This run uses the IHP SG13G2 PDK with a modified .lib file. The gates' delay, capacitance and power values were changed, so the results differ from those of the original IHP SG13G2. The other PDK files (.lef, .gds, wire RC) are unchanged.

===== src/rtl/top_precedence_regblock.sv =====
// APB4 slave register block holding R1 with two hardware-updated fields.
// f_sw: a software write wins over the hardware next value for that cycle.
// f_hw: the hardware next value always wins; software writes are discarded.
// Zero-wait-state slave: requests are taken in the setup phase and the
// registered response appears in the first access-phase cycle.
module top_precedence_regblock #(
  parameter int G_ADDR_WIDTH = 3
) (
  input  logic                    clk,
  input  logic                    rst,
  input  logic                    s_apb_psel,
  input  logic                    s_apb_penable,
  input  logic                    s_apb_pwrite,
  input  logic [2:0]              s_apb_pprot,
  input  logic [G_ADDR_WIDTH-1:0] s_apb_paddr,
  input  logic [31:0]             s_apb_pwdata,
  input  logic [3:0]              s_apb_pstrb,
  output logic                    s_apb_pready,
  output logic [31:0]             s_apb_prdata,
  output logic                    s_apb_pslverr,
  input  logic                    hwif_in_r1_f_sw_next,
  input  logic                    hwif_in_r1_f_hw_next
);

  logic        f_sw_q, f_sw_d;
  logic        f_hw_q, f_hw_d;
  logic        pready_q, pready_d;
  logic [31:0] prdata_q, prdata_d;

  logic req_s;
  logic hit_s;
  logic sw_wr_s;
  logic unused_s;

  // A request is accepted only in the setup phase; R1 decodes on the word
  // address so the byte-lane bits paddr[1:0] do not matter.
  assign req_s   = s_apb_psel & ~s_apb_penable;
  assign hit_s   = (s_apb_paddr[G_ADDR_WIDTH-1:2] == {(G_ADDR_WIDTH-2){1'b0}});
  assign sw_wr_s = req_s & s_apb_pwrite & hit_s & s_apb_pstrb[0];

  // Inputs with no function in this map, folded so they are visibly consumed.
  assign unused_s = ^{s_apb_pprot, s_apb_pwdata[31:1], s_apb_pstrb[3:1],
                      s_apb_paddr[1:0]};

  // Next-state for the fields and the registered APB response.
  always_comb begin
    f_sw_d   = hwif_in_r1_f_sw_next;
    f_hw_d   = hwif_in_r1_f_hw_next;
    pready_d = 1'b0;
    prdata_d = 32'h0000_0000;
    if (sw_wr_s) begin
      f_sw_d = s_apb_pwdata[0];
    end else begin
      f_sw_d = hwif_in_r1_f_sw_next;
    end
    if (req_s) begin
      pready_d = 1'b1;
      if (!s_apb_pwrite && hit_s) begin
        prdata_d = {30'h0000_0000, f_hw_q, f_sw_q};
      end else begin
        prdata_d = 32'h0000_0000;
      end
    end else begin
      pready_d = 1'b0;
      prdata_d = 32'h0000_0000;
    end
  end

  // State registers; reset also drops any pending response.
  always_ff @(posedge clk or negedge rst) begin
    if (!rst) begin
      f_sw_q   <= 1'b0;
      f_hw_q   <= 1'b0;
      pready_q <= 1'b0;
      prdata_q <= 32'h0000_0000;
    end else begin
      f_sw_q   <= f_sw_d;
      f_hw_q   <= f_hw_d;
      pready_q <= pready_d;
      prdata_q <= prdata_d;
    end
  end

  assign s_apb_pready  = pready_q;
  assign s_apb_prdata  = prdata_q;
  assign s_apb_pslverr = 1'b0;

endmodule


===== config.mk =====
export PLATFORM = ihp-sg13g2
export DESIGN_NAME = top_precedence_regblock
export DESIGN_NICKNAME = d
export VERILOG_FILES = /design/src/rtl/top_precedence_regblock.sv
export SDC_FILE = /design/constraint.sdc
export NUM_CORES = 1
export LEC_CHECK = 0
export BUFFER_PORTS_ARGS = -buffer_cell sg13g2_buf_2
export CAP_MARGIN = 40
export CORE_AREA = 18 18 81 84
export DETAILED_ROUTE_END_ITERATION = 12
export DIE_AREA = 0 0 99 102
export GPL_ROUTABILITY_DRIVEN = 0
export LIB_FILES = /design/modified/sg13g2_stdcell_typ_1p20V_25C.lib
export SLEW_MARGIN = 40
export SYNTH_ARGS = -nofsm -noshare
export SYNTH_HDL_FRONTEND = slang
export SYNTH_SLANG_ARGS = --single-unit
export TNS_END_PERCENT = 5

===== constraint.sdc =====
create_clock -name clk -period 0.8 [get_ports clk]
set_input_delay 0.04 -clock clk [delete_from_list [all_inputs] [get_ports clk]]
set_output_delay 0.04 -clock clk [all_outputs]
set_load 0.03 [all_outputs]

===== ihp-sg13g2_excerpts/config.mk =====
# From ihp-sg13g2/config.mk (excerpt)
# A value set with ?= is a default, which the design's own settings replace.
export DONT_USE_CELLS += \
sg13g2_lgcp_1 \
sg13g2_sighold \
sg13g2_slgcp_1 \
sg13g2_dfrbp_2
export MIN_ROUTING_LAYER    ?= Metal2
export MAX_ROUTING_LAYER    ?= Metal5

===== ihp-sg13g2_excerpts/tech.lef =====
# From ihp-sg13g2/lef/sg13g2_tech.lef (excerpt)
LAYER Metal2
  TYPE ROUTING ;
  DIRECTION VERTICAL ;
  PITCH 0.48 ;
  WIDTH 0.20 ;
END Metal2
LAYER Metal3
  TYPE ROUTING ;
  DIRECTION HORIZONTAL ;
  PITCH 0.42 ;
  WIDTH 0.20 ;
END Metal3
LAYER Metal4
  TYPE ROUTING ;
  DIRECTION VERTICAL ;
  PITCH 0.48 ;
  WIDTH 0.20 ;
END Metal4
LAYER Metal5
  TYPE ROUTING ;
  DIRECTION HORIZONTAL ;
  PITCH 0.42 ;
  WIDTH 0.20 ;
END Metal5
# From ihp-sg13g2/lef/sg13g2_stdcell.lef (excerpt)
SITE CoreSite
  CLASS CORE ;
  SIZE 0.48 BY 3.78 ;
END CoreSite

===== ihp-sg13g2_excerpts/setRC.tcl =====
# From ihp-sg13g2/setRC.tcl (excerpt)
# kohm/um and pF/um, for estimates until the routed wires are extracted.
set_layer_rc -layer Metal2 -resistance 2.53519E-03 -capacitance 1.69121E-04
set_layer_rc -layer Metal3 -resistance 1.54329E-03 -capacitance 1.82832E-04
set_layer_rc -layer Metal4 -resistance 6.31424E-04 -capacitance 1.66454E-04
set_layer_rc -layer Metal5 -resistance 6.84051E-04 -capacitance 8.57431E-05
set_wire_rc -signal -resistance 2.07259E-03 -capacitance 1.73072E-04
set_wire_rc -clock -resistance 2.48603E-03 -capacitance 1.44812E-04

===== ihp-sg13g2_excerpts/modified/cells.lib =====
/* modified .lib (not the original values) */
/* Excerpt of the modified library that the flow read. Cells: for some kinds of gate, the type with
   the most instances after synthesis (run 1). It also covers part of the worst setup path after
   layout (run 1). Some of that path's arcs have their delay table, with only the index points near
   the path's slews and loads. The other tables are samples, cut to their first index points.
   Everything else is left out. */
/* /design/modified/sg13g2_stdcell_typ_1p20V_25C.lib (modified) */
library (sg13g2_stdcell_typ_1p20V_25C) {
  delay_model : table_lookup;
  capacitive_load_unit (1,pf);
  leakage_power_unit : "1pW";
  time_unit : "1ns";
  voltage_unit : "1V";
  nom_voltage : 1.2;
  power_lut_template (POWER_7x7ds1) {
    variable_1 : input_transition_time;
    variable_2 : total_output_net_capacitance;
  }
  lu_table_template (TIMING_DELAY_7x7ds1) {
    variable_1 : input_net_transition;
    variable_2 : total_output_net_capacitance;
  }
  power_lut_template (passive_POWER_7x1ds1) {
    variable_1 : input_transition_time;
  }
  cell (sg13g2_and2_1) {
    area : 9.072;
    cell_leakage_power : 134.858;
    pin (X) {
      direction : "output";
      function : "(A*B)";
      max_capacitance : 0.3;
      timing () {
        related_pin : "A";
        timing_sense : positive_unate;
        timing_type : combinational;
        cell_rise (TIMING_DELAY_7x7ds1) {
          index_1 ("0.0186, 0.0966, 0.174");
          index_2 ("0.001, 0.0234, 0.039");
          values ( \
            "0.109391, 0.222885, 0.294995", \
            "0.162504, 0.277604, 0.349589", \
            "0.197358, 0.313822, 0.386179" \
          );
        }
      }
    }
    pin (A) {
      direction : "input";
      capacitance : 0.00343246;
    }
    pin (B) {
      direction : "input";
      capacitance : 0.00342376;
    }
  }
  cell (sg13g2_buf_1) {
    area : 7.2576;
    cell_leakage_power : 65.087;
    pin (X) {
      direction : "output";
      function : "A";
      max_capacitance : 0.3;
      internal_power () {
        related_pin : "A";
        rise_power (POWER_7x7ds1) {
          index_1 ("0.0186, 0.0966, 0.174");
          index_2 ("0.001, 0.0234");
          values ( \
            "0.00885735, 0.00949285", \
            "0.00843673, 0.00895762", \
            "0.00849561, 0.00887773" \
          );
        }
      }
    }
    pin (A) {
      direction : "input";
      capacitance : 0.00221812;
    }
  }
  cell (sg13g2_buf_8) {
    area : 23.5872;
    pin (X) {
      direction : "output";
      function : "A";
      max_capacitance : 2.4;
      timing () {
        related_pin : "A";
        timing_sense : positive_unate;
        timing_type : combinational;
        cell_rise (TIMING_DELAY_7x7ds1) {
          index_1 ("0.0186, 0.0966, 0.174");
          index_2 ("0.001, 0.1872");
          values ( \
            "0.0877165, 0.202076", \
            "0.147075, 0.263281", \
            "0.185693, 0.304982" \
          );
        }
      }
    }
    pin (A) {
      direction : "input";
      capacitance : 0.00839446;
    }
  }
  cell (sg13g2_dfrbpq_1) {
    area : 48.9888;
    cell_leakage_power : 357.361;
    pin (Q) {
      direction : "output";
      function : "IQ";
      max_capacitance : 0.3;
      timing () {
        related_pin : "CLK";
        timing_sense : non_unate;
        timing_type : rising_edge;
        cell_rise (TIMING_DELAY_7x7ds1) {
          index_1 ("0.0186, 0.0966");
          index_2 ("0.001, 0.0234");
          values ( \
            "0.237594, 0.336765", \
            "0.294702, 0.394747" \
          );
        }
      }
    }
    pin (CLK) {
      direction : "input";
      capacitance : 0.00357289;
      internal_power () {
        rise_power (passive_POWER_7x1ds1) {
          index_1 ("0.0186, 0.0966, 0.174");
          values ( \
            "0.0160179, 0.0154577, 0.015496" \
          );
        }
      }
    }
    pin (D) {
      direction : "input";
      capacitance : 0.00183131;
    }
    pin (RESET_B) {
      direction : "input";
      capacitance : 0.00656179;
    }
    ff (IQ,IQN) {
      clear : "RESET_B'";
      clocked_on : "CLK";
      next_state : "D";
    }
  }
  cell (sg13g2_inv_1) {
    area : 5.4432;
    cell_leakage_power : 67.4134;
    pin (Y) {
      direction : "output";
      function : "!(A)";
      max_capacitance : 0.3;
      timing () {
        related_pin : "A";
        timing_sense : negative_unate;
        timing_type : combinational;
        cell_rise (TIMING_DELAY_7x7ds1) {
          index_1 ("0.0186, 0.0966");
          index_2 ("0.001, 0.0234");
          values ( \
            "0.0324922, 0.134137", \
            "0.0629368, 0.201259" \
          );
        }
      }
    }
    pin (A) {
      direction : "input";
      capacitance : 0.00295347;
    }
  }
  cell (sg13g2_mux2_1) {
    area : 18.144;
    cell_leakage_power : 160.12;
    pin (X) {
      direction : "output";
      function : "(!S*A0)+(S*A1)";
      max_capacitance : 0.3;
      timing () {
        related_pin : "A0";
        timing_sense : positive_unate;
        timing_type : combinational;
        cell_rise (TIMING_DELAY_7x7ds1) {
          index_1 ("0.0186, 0.0966, 0.174");
          index_2 ("0.001, 0.0234");
          values ( \
            "0.104979, 0.198819", \
            "0.152169, 0.246451", \
            "0.184282, 0.27975" \
          );
        }
      }
    }
    pin (A0) {
      direction : "input";
      capacitance : 0.00289177;
    }
    pin (A1) {
      direction : "input";
      capacitance : 0.00299999;
    }
    pin (S) {
      direction : "input";
      capacitance : 0.00525232;
    }
  }
  cell (sg13g2_nand2b_2) {
    area : 14.5152;
    cell_leakage_power : 120.599;
    pin (Y) {
      direction : "output";
      function : "!(!A_N*B)";
      max_capacitance : 0.6;
      timing () {
        related_pin : "A_N";
        timing_sense : positive_unate;
        timing_type : combinational;
        cell_rise (TIMING_DELAY_7x7ds1) {
          index_1 ("0.0186, 0.0966");
          index_2 ("0.001, 0.0468");
          values ( \
            "0.0808015, 0.162114", \
            "0.127704, 0.209764" \
          );
        }
      }
    }
    pin (A_N) {
      direction : "input";
      capacitance : 0.00259562;
    }
    pin (B) {
      direction : "input";
      capacitance : 0.00662648;
    }
  }
  cell (sg13g2_nor3_2) {
    area : 16.3296;
    cell_leakage_power : 167.139;
    pin (Y) {
      direction : "output";
      function : "!(A+B+C)";
      max_capacitance : 0.6;
      timing () {
        related_pin : "A";
        timing_sense : negative_unate;
        timing_type : combinational;
        cell_rise (TIMING_DELAY_7x7ds1) {
          index_1 ("0.0186, 0.0966");
          index_2 ("0.001, 0.0468, 0.078");
          values ( \
            "0.0935593, 0.367847, 0.551851", \
            "0.127153, 0.404507, 0.589177" \
          );
        }
      }
      internal_power () {
        related_pin : "C";
        rise_power (POWER_7x7ds1) {
          index_1 ("0.0186, 0.0966");
          index_2 ("0.001, 0.0468");
          values ( \
            "0.00669939, 0.00759661", \
            "0.00649461, 0.00707693" \
          );
        }
      }
    }
    pin (A) {
      direction : "input";
      capacitance : 0.00604767;
    }
    pin (B) {
      direction : "input";
      capacitance : 0.00603939;
    }
    pin (C) {
      direction : "input";
      capacitance : 0.00585044;
    }
  }
  cell (sg13g2_tielo) {
    area : 7.2576;
    cell_leakage_power : 30.6594;
    pin (L_LO) {
      direction : "output";
      function : "0";
    }
  }
}

The following results are with the modified .lib, not the original.
# Use of the excerpt's cells after synthesis (run 1)
[synth_cells_by_type]
columns = ["cell_type", "n", "total_area_um2"]
rows = [
  ["buf_1", 31, 225.0],
  ["dfrbpq_1", 5, 244.9],
  ["nor3_2", 2, 32.7],
  ["and2_1", 2, 18.1],
  ["mux2_1", 1, 18.1],
  ["nand2b_2", 1, 14.5],
  ["tielo", 1, 7.3],
  ["inv_1", 1, 5.4],
  ["other types (1)", 1, 7.3],
  ["total", 45, 573.4],
]

# Slew, load and delay along the final worst setup path (run 1)
# Loads are pin plus wire capacitance. Wire resistance can move a delay away from a plain table lookup.
[layout_launch]
path_kind = "register to output"
launch_clock_arrival_ns = 0.2404
[layout_path_arcs]
columns = ["cell_type", "arc", "edge_in_out", "input_wire_delay_ns", "input_slew_ns", "fanout", "output_load_pF", "cell_delay_ns"]
rows = [
  ["dfrbpq_1", "CLK->Q", "rise->rise", 0.0000, 0.0628, 1, 0.0096, 0.3080],
  ["buf_8", "A->X", "rise->rise", 0.0001, 0.0735, 1, 0.0334, 0.1494],
]
[layout_capture]
arrival_ns = 0.6985
required_time_ns = 0.7600
slack_ns = 0.0615

The following results are with the modified .lib, not the original.
==> impl_metrics.json, run 1 <==
{
  "tns_ps": 0,
  "peakVddDrop_mv": 0.7868,
  "end_kind": "output port",
  "drive_above_1_share_pct": 32.26,
  "htreeDepth": 1,
  "worstPathMaxFanout": 1,
  "via_count": 193,
  "leakage_uw": 0.1090,
  "via_per_inst": 3.113,
  "core_mm2": 0.004010,
  "worstMarginPinSlew_ps": 142.8,
  "wl_per_cell_um": 24.16,
  "ys_ff_latch": 5,
  "relSlewSlack_pct": 94.31,
  "syn-cell-area_um2": 573.4,
  "tapCellCount": 0,
  "grt_max_degree": 6,
  "drv_cap": 0,
  "drv_fanout": 0,
  "period_minus_slack_ps": 738.5,
  "diodes": 0,
  "path_cells": "buf_8",
  "clkSinkCount": 5,
  "clockBufferDepth": 2,
  "clock_latency_ps": 240,
  "final_nets": 112,
  "wirelength_mm": 1.498,
  "slew_violations": 0,
  "cp.required_ps": 760,
  "row_count": 17,
  "synth_cell_type_count": 9,
  "cts_tree": "done",
  "drc": 0,
  "status": "finished, final reports clean",
  "grt_pass1_vias": 221,
  "cts_setup_buffers": 0,
  "gr-total-overflow": 0,
  "drt_iter0_markers": 8,
  "dpl.hpwl_mm": 1.380,
  "first_pass_iters": 3,
  "synth_top_area_share_pct": 42.72,
  "track_usage_pct": 2.065,
  "fillCellCount": 299,
  "synthTopCellsByArea": "dfrbpq_1 43%, buf_1 39%, nor3_2 5.7%",
  "whs_ps": 81.92,
  "hold_viol": 0,
  "cpMaxStageDelayCell": "dfrbpq_1",
  "fin_area_um2": 771.1,
  "grt_pass1_wl_mm": 2.001,
  "root_buffer": "buf_2",
  "ant_nets": 0,
  "cp_top_family": "flip-flops",
  "min_period_over_period_pct": 92.31,
  "layout_setup_ws_ps": 61.52,
  "path_class": "reg -> out",
  "synth_area_per_cell_um2": 12.74,
  "hold_path_class": "in -> reg",
  "cts_buffers": 3,
  "seq_area_frac_synth_pct": 42.72,
  "p_per_area_mw_per_mm2": 1167,
  "io_pins": 83,
  "synth.yosys.warnings": 1,
  "clk_pin_slew_ps": 60,
  "critPathBufInv": 1,
  "worstSetupStartpointType": "register",
  "worstPathArrival_ps": 700,
  "rsz0062_at_grt": "no",
  "die_h_um": 102,
  "setup_viol": 0,
  "port_buffers": 12,
  "antenna_found_initial": 0,
  "yosysTopAreaCell": "dfrbpq_1",
  "netlist_instances": 45,
  "critical_path.max_stage_delay_ps": 310,
  "die_x_um": 99,
  "place_ws_ps": -83.41,
  "fmax_mhz": 1354,
  "finClkSkew_ps": 0.3350,
  "dieArea_mm2": 0.01010,
  "syn2layout_area_growth_pct": 34.49,
  "place_area_um2": 682.2,
  "start_util_pct": 14.30
}
-- cells in the mapped netlist --
cell / instances
buf_1: 31
dfrbpq_1: 5
and2_1: 2
nor3_2: 2
inv_1: 1
mux2_1: 1
nand2_1: 1
nand2b_2: 1
tielo: 1
-- worst paths after layout --
check	endpoint	startpoint	cells past startpoint	slack (ps)
hold reg to reg	s_apb_prdata[1]	f_hw_q	1	450
setup / recovery	s_apb_pready	s_apb_pready	1	60
hold / removal	f_sw_q	s_apb_pwdata[0]	2	80
setup reg to reg	s_apb_prdata[0]	f_sw_q	1	180
min in group asynchronous	s_apb_prdata[1]	rst	1	160
max in group asynchronous	s_apb_prdata[0]	rst	1	610
-- logic make-up after synthesis --
logic type / after synthesis / synth area share [%]
buffers and inverters: 32 / 40.19
and+or+nand+nor: 6 / 12.66
muxes: 1 / 3.165
other: 1 / 1.266
DFF: 5 / 42.72
-- sequential cells by signal, indices dropped and copies added, names as in the netlist --
signal and count:
s_apb_prdata 2, f_sw_q 1, s_apb_pready 1, f_hw_q 1
-- cell usage in the layout (no fill, tap or decap) --
cell type and count:
tielo 31, nand2b_2 1, buf_8 2, inv_1 1
dfrbpq_2 1, dfrbpq_1 4, nor3_2 2, mux2_1 1
buf_4 1, and2_1 2, buf_1 1, nand2_1 1
dlygate4sd3_1 1, buf_2 13
-- power by group --
part           switching [uW]  internal, uW
sequential               2.12           496
clock                    69.5           183
combinational             110          39.8
-- layer usage --
layer | wire, um | part of all wire [%] | up-vias | global-route usage [%]
Metal3 | 594 | 40 | 2 | 2.899
Metal1 | - | - | 112 | -
Metal4 | 10 | 0.67 | 0 | 0
Metal5 | 0 | 0 | - | 0
Metal2 | 893 | 60 | 79 | 5.642
-- per-stage QoR --
| step | cells | util, % | total power, uW |
|---|---|---|---|
| detailed placement | 57 | 17.01 | 636.3 |
| finish | 62 | 19.23 | 899.8 |
| floorplan | 75 | - | 646.8 |
| CTS | 62 | 18.46 | 888.4 |
| global placement | 57 | 17.01 | 634.5 |
| global route | 62 | 19.23 | 928.1 |
-- final cells by class --
| type | instances | area [um^2] | area share [%] |
|---|---|---|---|
| tie | 31 | 225.0 | 29.18 |
| timing repair buffer | 14 | 161.5 | 20.94 |
| sequential | 5 | 246.8 | 32.00 |
| multi-input combinational | 7 | 90.72 | 11.76 |
| inverter | 1 | 5.443 | 0.7059 |
| clock buffer | 4 | 41.73 | 5.412 |
-- repair_timing --
action	CTS	global route
hold buffers	1	0
endpoints found under the hold margin	1	0
endpoints found under the setup margin	0	2
resized for setup	0	5
(Power assumes the default switching activity.)
==> run 2, diff against run 1 <==
Settings changed: CTS_BUF_LIST from default to sg13g2_buf_16.
The following results are with the modified .lib, not the original.
==> run 2 against run 1 <==
Net effect: register-to-register slack barely moved; combinational power fell by 4%; critical path type is now in -> reg; first-iteration DRC count rose by 13%; sequential power about the same; global-route usage is 0.083 points higher; largest cell class unchanged; sequential share of layout area decreased by 2.8 points; via count shrank 3.1%; critical path depth is 1 higher.
==> impl_metrics.json, run 2 (synthesis results as in run 1) <==
{
  "critPathBufInv": 2,
  "start_util_pct": 14.30,
  "drc": 0,
  "clkSinkCount": 5,
  "worstPathArrival_ps": 740,
  "syn2layout_area_growth_pct": 46.52,
  "clk_pin_slew_ps": 30,
  "drv_cap": 0,
  "clockBufferDepth": 2,
  "worstMarginPinSlew_ps": 141.8,
  "cp_top_family": "buffers and inverters",
  "ant_nets": 0,
  "dieArea_mm2": 0.01010,
  "drive_above_1_share_pct": 29.03,
  "final_cell_mix": "31 x tielo, 12 x buf_2, 5 x dfrbpq_1",
  "place_area_um2": 682.2,
  "io_pins": 83,
  "status": "finished, final reports clean",
  "cts_resized": 0,
  "slew_violations": 0,
  "leakage_uw": 0.1078,
  "dpl.hpwl_mm": 1.380,
  "grt_max_degree": 6,
  "clock_latency_ps": 190,
  "cp.required_ps": 820,
  "min_period_over_period_pct": 90.19,
  "gr-total-overflow": 0,
  "root_buffer": "buf_16",
  "core_mm2": 0.004010,
  "cts_tree": "done",
  "wl_per_cell_um": 24.31,
  "hold_path_class": "in -> reg",
  "die_x_um": 99,
  "metal3_length_um": 572,
  "grt_pass1_wl_mm": 2.044,
  "setup_viol": 0,
  "cp_num_cells": 2,
  "reg2regPathDepth": 1,
  "cts_buffers": 3,
  "first_pass_iters": 3,
  "cts_setup_buffers": 0,
  "critical_path.max_stage_delay_ps": 560,
  "fmax_mhz": 1386,
  "dr_wl_metal4_um": 10,
  "path_class": "in -> reg",
  "wirelength_metal2_um": 924,
  "diodes": 0,
  "final_nets": 112,
  "largest_reg_flops": 2,
  "worstPathMaxFanout": 1,
  "fin_area_um2": 840.1,
  "layout_setup_ws_ps": 78.49,
  "tapCellCount": 0,
  "die_h_um": 102,
  "rsz0062_at_grt": "no",
  "final_common_cell": "tielo",
  "grt_pass1_vias": 219,
  "port_buffers": 12,
  "tns_ps": 0,
  "end_kind": "register",
  "htreeDepth": 1,
  "row_count": 17,
  "wirelength_mm": 1.507,
  "period_minus_slack_ps": 721.5,
  "place_ws_ps": -83.41,
  "worstSetupStartpointType": "input port",
  "p_per_area_mw_per_mm2": 1916,
  "track_usage_pct": 2.149,
  "final_cell_count_no_fill": 62,
  "peakVddDrop_mv": 0.7475,
  "cpMaxStageDelayCell": "dlygate4sd3_1",
  "via_per_inst": 3.016,
  "drt_iter0_markers": 9,
  "drv_fanout": 0,
  "path_cells": "dlygate4sd3_1 > buf_2",
  "relSlewSlack_pct": 94.35,
  "holdPathStages": 2,
  "finClkSkew_ps": 0.5368,
  "via_count": 187,
  "place_inst": 57,
  "antenna_found_initial": 0,
  "hold_viol": 0
}
==> run 2: final cells by class <==
cell class | instances | area (um^2)
Clock buffer | 3 | 136.1
Clock inverter | 1 | 5.443
Fill cell | 294 | 3170
Inverter | 1 | 5.443
Multi-Input combinational cell | 7 | 90.72
Sequential cell | 5 | 244.9
Tie cell | 31 | 225.0
Timing Repair Buffer | 14 | 132.5
==> run 2: through the flow <==
stage                     total power [uW]  hold slack (ps)  util (%)
after global routing                  1646            140.7     20.95
after CTS                             1609            139.5     20.95
final                                 1610            140.7     20.95
after detailed placement             636.3            195.2     17.01
after global placement               634.5            187.9     17.01
after floorplan                      646.8            88.99         -
==> run 2: power breakdown <==
| part | internal (uW) | switching, uW | total [uW] |
|---|---|---|---|
| sequential | 499 | 1.41 | 501 |
| clock | 845 | 121 | 966 |
| combinational | 33.2 | 110 | 143 |
| total | 1380 | 232 | 1610 |
==> run 2: worst paths after layout <==
kind / from / endpoint / slack, ps
max: hwif_in_r1_f_hw_next / f_hw_q / 80
min: s_apb_pwdata[0] / f_sw_q / 140
max reg2reg: f_sw_q / s_apb_prdata[0] / 190
min reg2reg: f_hw_q / s_apb_prdata[1] / 430
max in group asynchronous: rst / s_apb_prdata[1] / 550
min in group asynchronous: rst / s_apb_pready / 220
==> run 2: layer usage <==
layer / up-vias / share of wire (%) / GRT usage (%)
Metal5: - / 0 / 0
Metal4: 0 / 0.66 / 0
Metal3: 2 / 38 / 2.676
Metal2: 72 / 61 / 6.300
Metal1: 113 / - / -
==> run 2: timing repair <==
action	CTS	global route
endpoints found under the setup margin	0	0
hold buffers	1	0
endpoints found under the hold margin	1	0
==> run 3, diff against run 2 <==
Settings changed: ABC_AREA from default to 1, CTS_BUF_LIST sg13g2_buf_16 to sg13g2_buf_4 sg13g2_buf_8 sg13g2_buf_16.
The following results are with the modified .lib, not the original.
==> run 3 against run 2 <==
Net effect: power decreased by 37%; non-clock buffer count unchanged; via count increased by 22%; worst hold slack got worse by 130 ps; wire length increased by 0.86%; largest power group is now registers; highest routed layer unchanged; critical path depth decreased by 1; area after synthesis increased by 4.4%; first-iteration DRC count unchanged; clock power decreased by 63%; worst setup slack got worse by 35 ps.
==> impl_metrics.json, run 3 <==
{
  "status": "finished, final reports clean",
  "syn2layout_area_growth_pct": 39.39,
  "gr-usage-metal2_pct": 4.654,
  "metal4_usage_pct": 0,
  "period_minus_slack_ps": 756.7,
  "via_count": 229,
  "io_pins": 83,
  "first_pass_iters": 2,
  "cp.required_ps": 760,
  "min_period_over_period_pct": 94.59,
  "synthTopCellsByArea": "dfrbpq_1 41%, buf_1 38%, inv_1 3.6%",
  "finClkSkew_ps": 3.054,
  "rrSetupSlack_ps": 40,
  "worstPathMaxFanout": 1,
  "critical_path.max_stage_delay_ps": 280,
  "rsz0062_at_grt": "yes",
  "clk_pin_slew_ps": 50,
  "syn-cell-area_um2": 598.8,
  "cts_buffers": 3,
  "ys_ff_latch": 5,
  "synth.yosys.warnings": 1,
  "seqCellArea_um2": 244.9,
  "tapCellCount": 0,
  "clock_latency_ps": 260,
  "fmax_mhz": 1322,
  "worstMarginPinSlew_ps": 143.5,
  "yosysTopAreaCell": "dfrbpq_1",
  "grt.metal3_usage_pct": 3.493,
  "clkSinkCount": 5,
  "netlist_instances": 51,
  "fillCellCount": 298,
  "worstHoldStart": "s_apb_pwdata[0]",
  "setup_viol": 0,
  "worstSetupStartpointType": "register",
  "antenna_found_initial": 0,
  "cp_top_family": "flip-flops",
  "synth_cell_type_count": 12,
  "relSlewSlack_pct": 94.28,
  "hold_path_class": "in -> reg",
  "wl_per_cell_um": 22.35,
  "wirelength_mm": 1.520,
  "path_cells": "buf_4",
  "final_common_cell": "tielo",
  "worstPathArrival_ps": 720,
  "drive_above_1_share_pct": 32.35,
  "die_h_um": 102,
  "drv_cap": 0,
  "diodes": 0,
  "r2r-end": "s_apb_prdata[1]",
  "leakage_uw": 0.1068,
  "synth_most_common_cell": "buf_1",
  "cpMaxStageDelayCell": "dfrbpq_1",
  "synth-main-ff-cell": "dfrbpq_1",
  "p_seq_share_pct": 49.3,
  "via_per_inst": 3.368,
  "drt_iter0_markers": 9,
  "dpl.hpwl_mm": 1.340,
  "pwr-share-comb_pct": 15.3,
  "ant_nets": 0,
  "holdPathEnd": "f_sw_q",
  "total_power_uw": 1012,
  "grt_pass1_vias": 272,
  "start_util_pct": 14.93,
  "ys_top_cells_by_count": "31 x buf_1, 5 x dfrbpq_1, 4 x inv_1",
  "largest_reg_flops": 2,
  "grt_max_degree": 6,
  "end_kind": "output port",
  "p_sw_uw": 194.9,
  "final_nets": 118,
  "gr-total-overflow": 0,
  "clockBufferDepth": 2,
  "seq_area_frac_synth_pct": 40.91,
  "clockPowerShare_pct": 35.3,
  "port_buffers": 12,
  "holdPathStages": 3,
  "grt_pass1_wl_mm": 2.008,
  "drc": 0,
  "tns_ps": 0,
  "reg2regPathDepth": 2,
  "drv_fanout": 0,
  "row_count": 17,
  "synth_top_area_share_pct": 40.91,
  "busiest_layer": "Metal2",
  "p_sw_share_pct": 19.27,
  "critPathBufInv": 1,
  "dieArea_mm2": 0.01010,
  "die_x_um": 99,
  "p_per_area_mw_per_mm2": 1212,
  "synth_area_per_cell_um2": 11.74,
  "rr_startpoint": "f_hw_q",
  "intPower_uw": 816.7,
  "hold_viol": 0,
  "core_mm2": 0.004010,
  "peakVddDrop_mv": 0.5877,
  "htreeDepth": 1,
  "cts_tree": "done",
  "track_usage_pct": 2.013,
  "multiInputGateArea_um2": 110.7,
  "root_buffer": "buf_4",
  "slew_violations": 0,
  "final_cell_mix": "31 x tielo, 10 x buf_2, 5 x buf_4, 5 x dfrbpq_1, 3 x inv_1",
  "path_class": "reg -> out"
}
-- run 3: what timing repair did --
action | in CTS | in global routing
hold endpoints to repair | 2 | 0
resized for setup | 1 | 5
setup buffers | 0 | 0
pin swaps | 0 | 1
endpoints found under the setup margin | 1 | 4
hold buffers | 2 | 0
-- run 3: power by group through the flow --
stage               clock [uW]  sequential, uW  combinational, uW
CTS                        360             499                144
finish                     357             499                155
global route               375             499                166
floorplan                    0             510                140
global placement             0             505                132
detailed placement           0             506                133
-- run 3: metal layers --
layer / up-vias / routed length (um)
Metal1: 132 / -
Metal2: 95 / 768
Metal3: 2 / 747
Metal4: 0 / 3
Metal5: - / 0
-- run 3: cell families (layout without fill, tap and decap cells) --
| family | Yosys count | after routing | share of synthesized area [%] |
|---|---|---|---|
| other | 1 | 31 | 1.212 |
| and+or+nand+nor | 7 | 7 | 11.82 |
| DFF | 5 | 5 | 40.91 |
| buffers and inverters | 36 | 23 | 43.03 |
| AOI/OAI and AO/OA | 2 | 2 | 3.030 |
-- run 3: area by class of cell --
| class | count | share of cell area, % |
|---|---|---|
| inverters | 5 | 4.130 |
| clock buffers | 4 | 6.957 |
| repair buffers | 14 | 19.35 |
| tie cells | 31 | 26.96 |
| flip-flops and latches | 5 | 29.35 |
| multi-input cells | 9 | 13.26 |
-- run 3: metrics by stage --
stage          hold slack (ps)  utilization (%)  setup WS [ps]  cell area [um^2]  std cells
2_1_floorplan            88.99                -          111.7             816.5         81
3_3_place_gp             190.9            17.47          49.86             700.4         62
3_5_place_dp             192.1            17.47          28.19             700.4         62
4_1_cts                  5.936            20.00          20.15             802.0         68
5_1_grt                  12.61            20.81         -4.817             834.6         68
6_report                 7.670            20.81          43.31             834.6         68
-- run 3: worst max path at each step --
stage	slack, ps	end	startpoint	depth (start not counted)
final	40	s_apb_pready	s_apb_pready	1
after global routing	-5	s_apb_pready	s_apb_pready	1
after CTS	20	s_apb_prdata[1]	f_hw_q	2
after detailed placement	30	s_apb_prdata[0]	f_sw_q	2
after global placement	50	s_apb_prdata[0]	f_sw_q	2
after floorplan	110	s_apb_prdata[0]	f_sw_q	2
-- run 3: worst register-to-register path, stage by stage (launching register included) --
cell	delay, ps
dfrbpq_1	290
inv_2	60
nor4_2	180
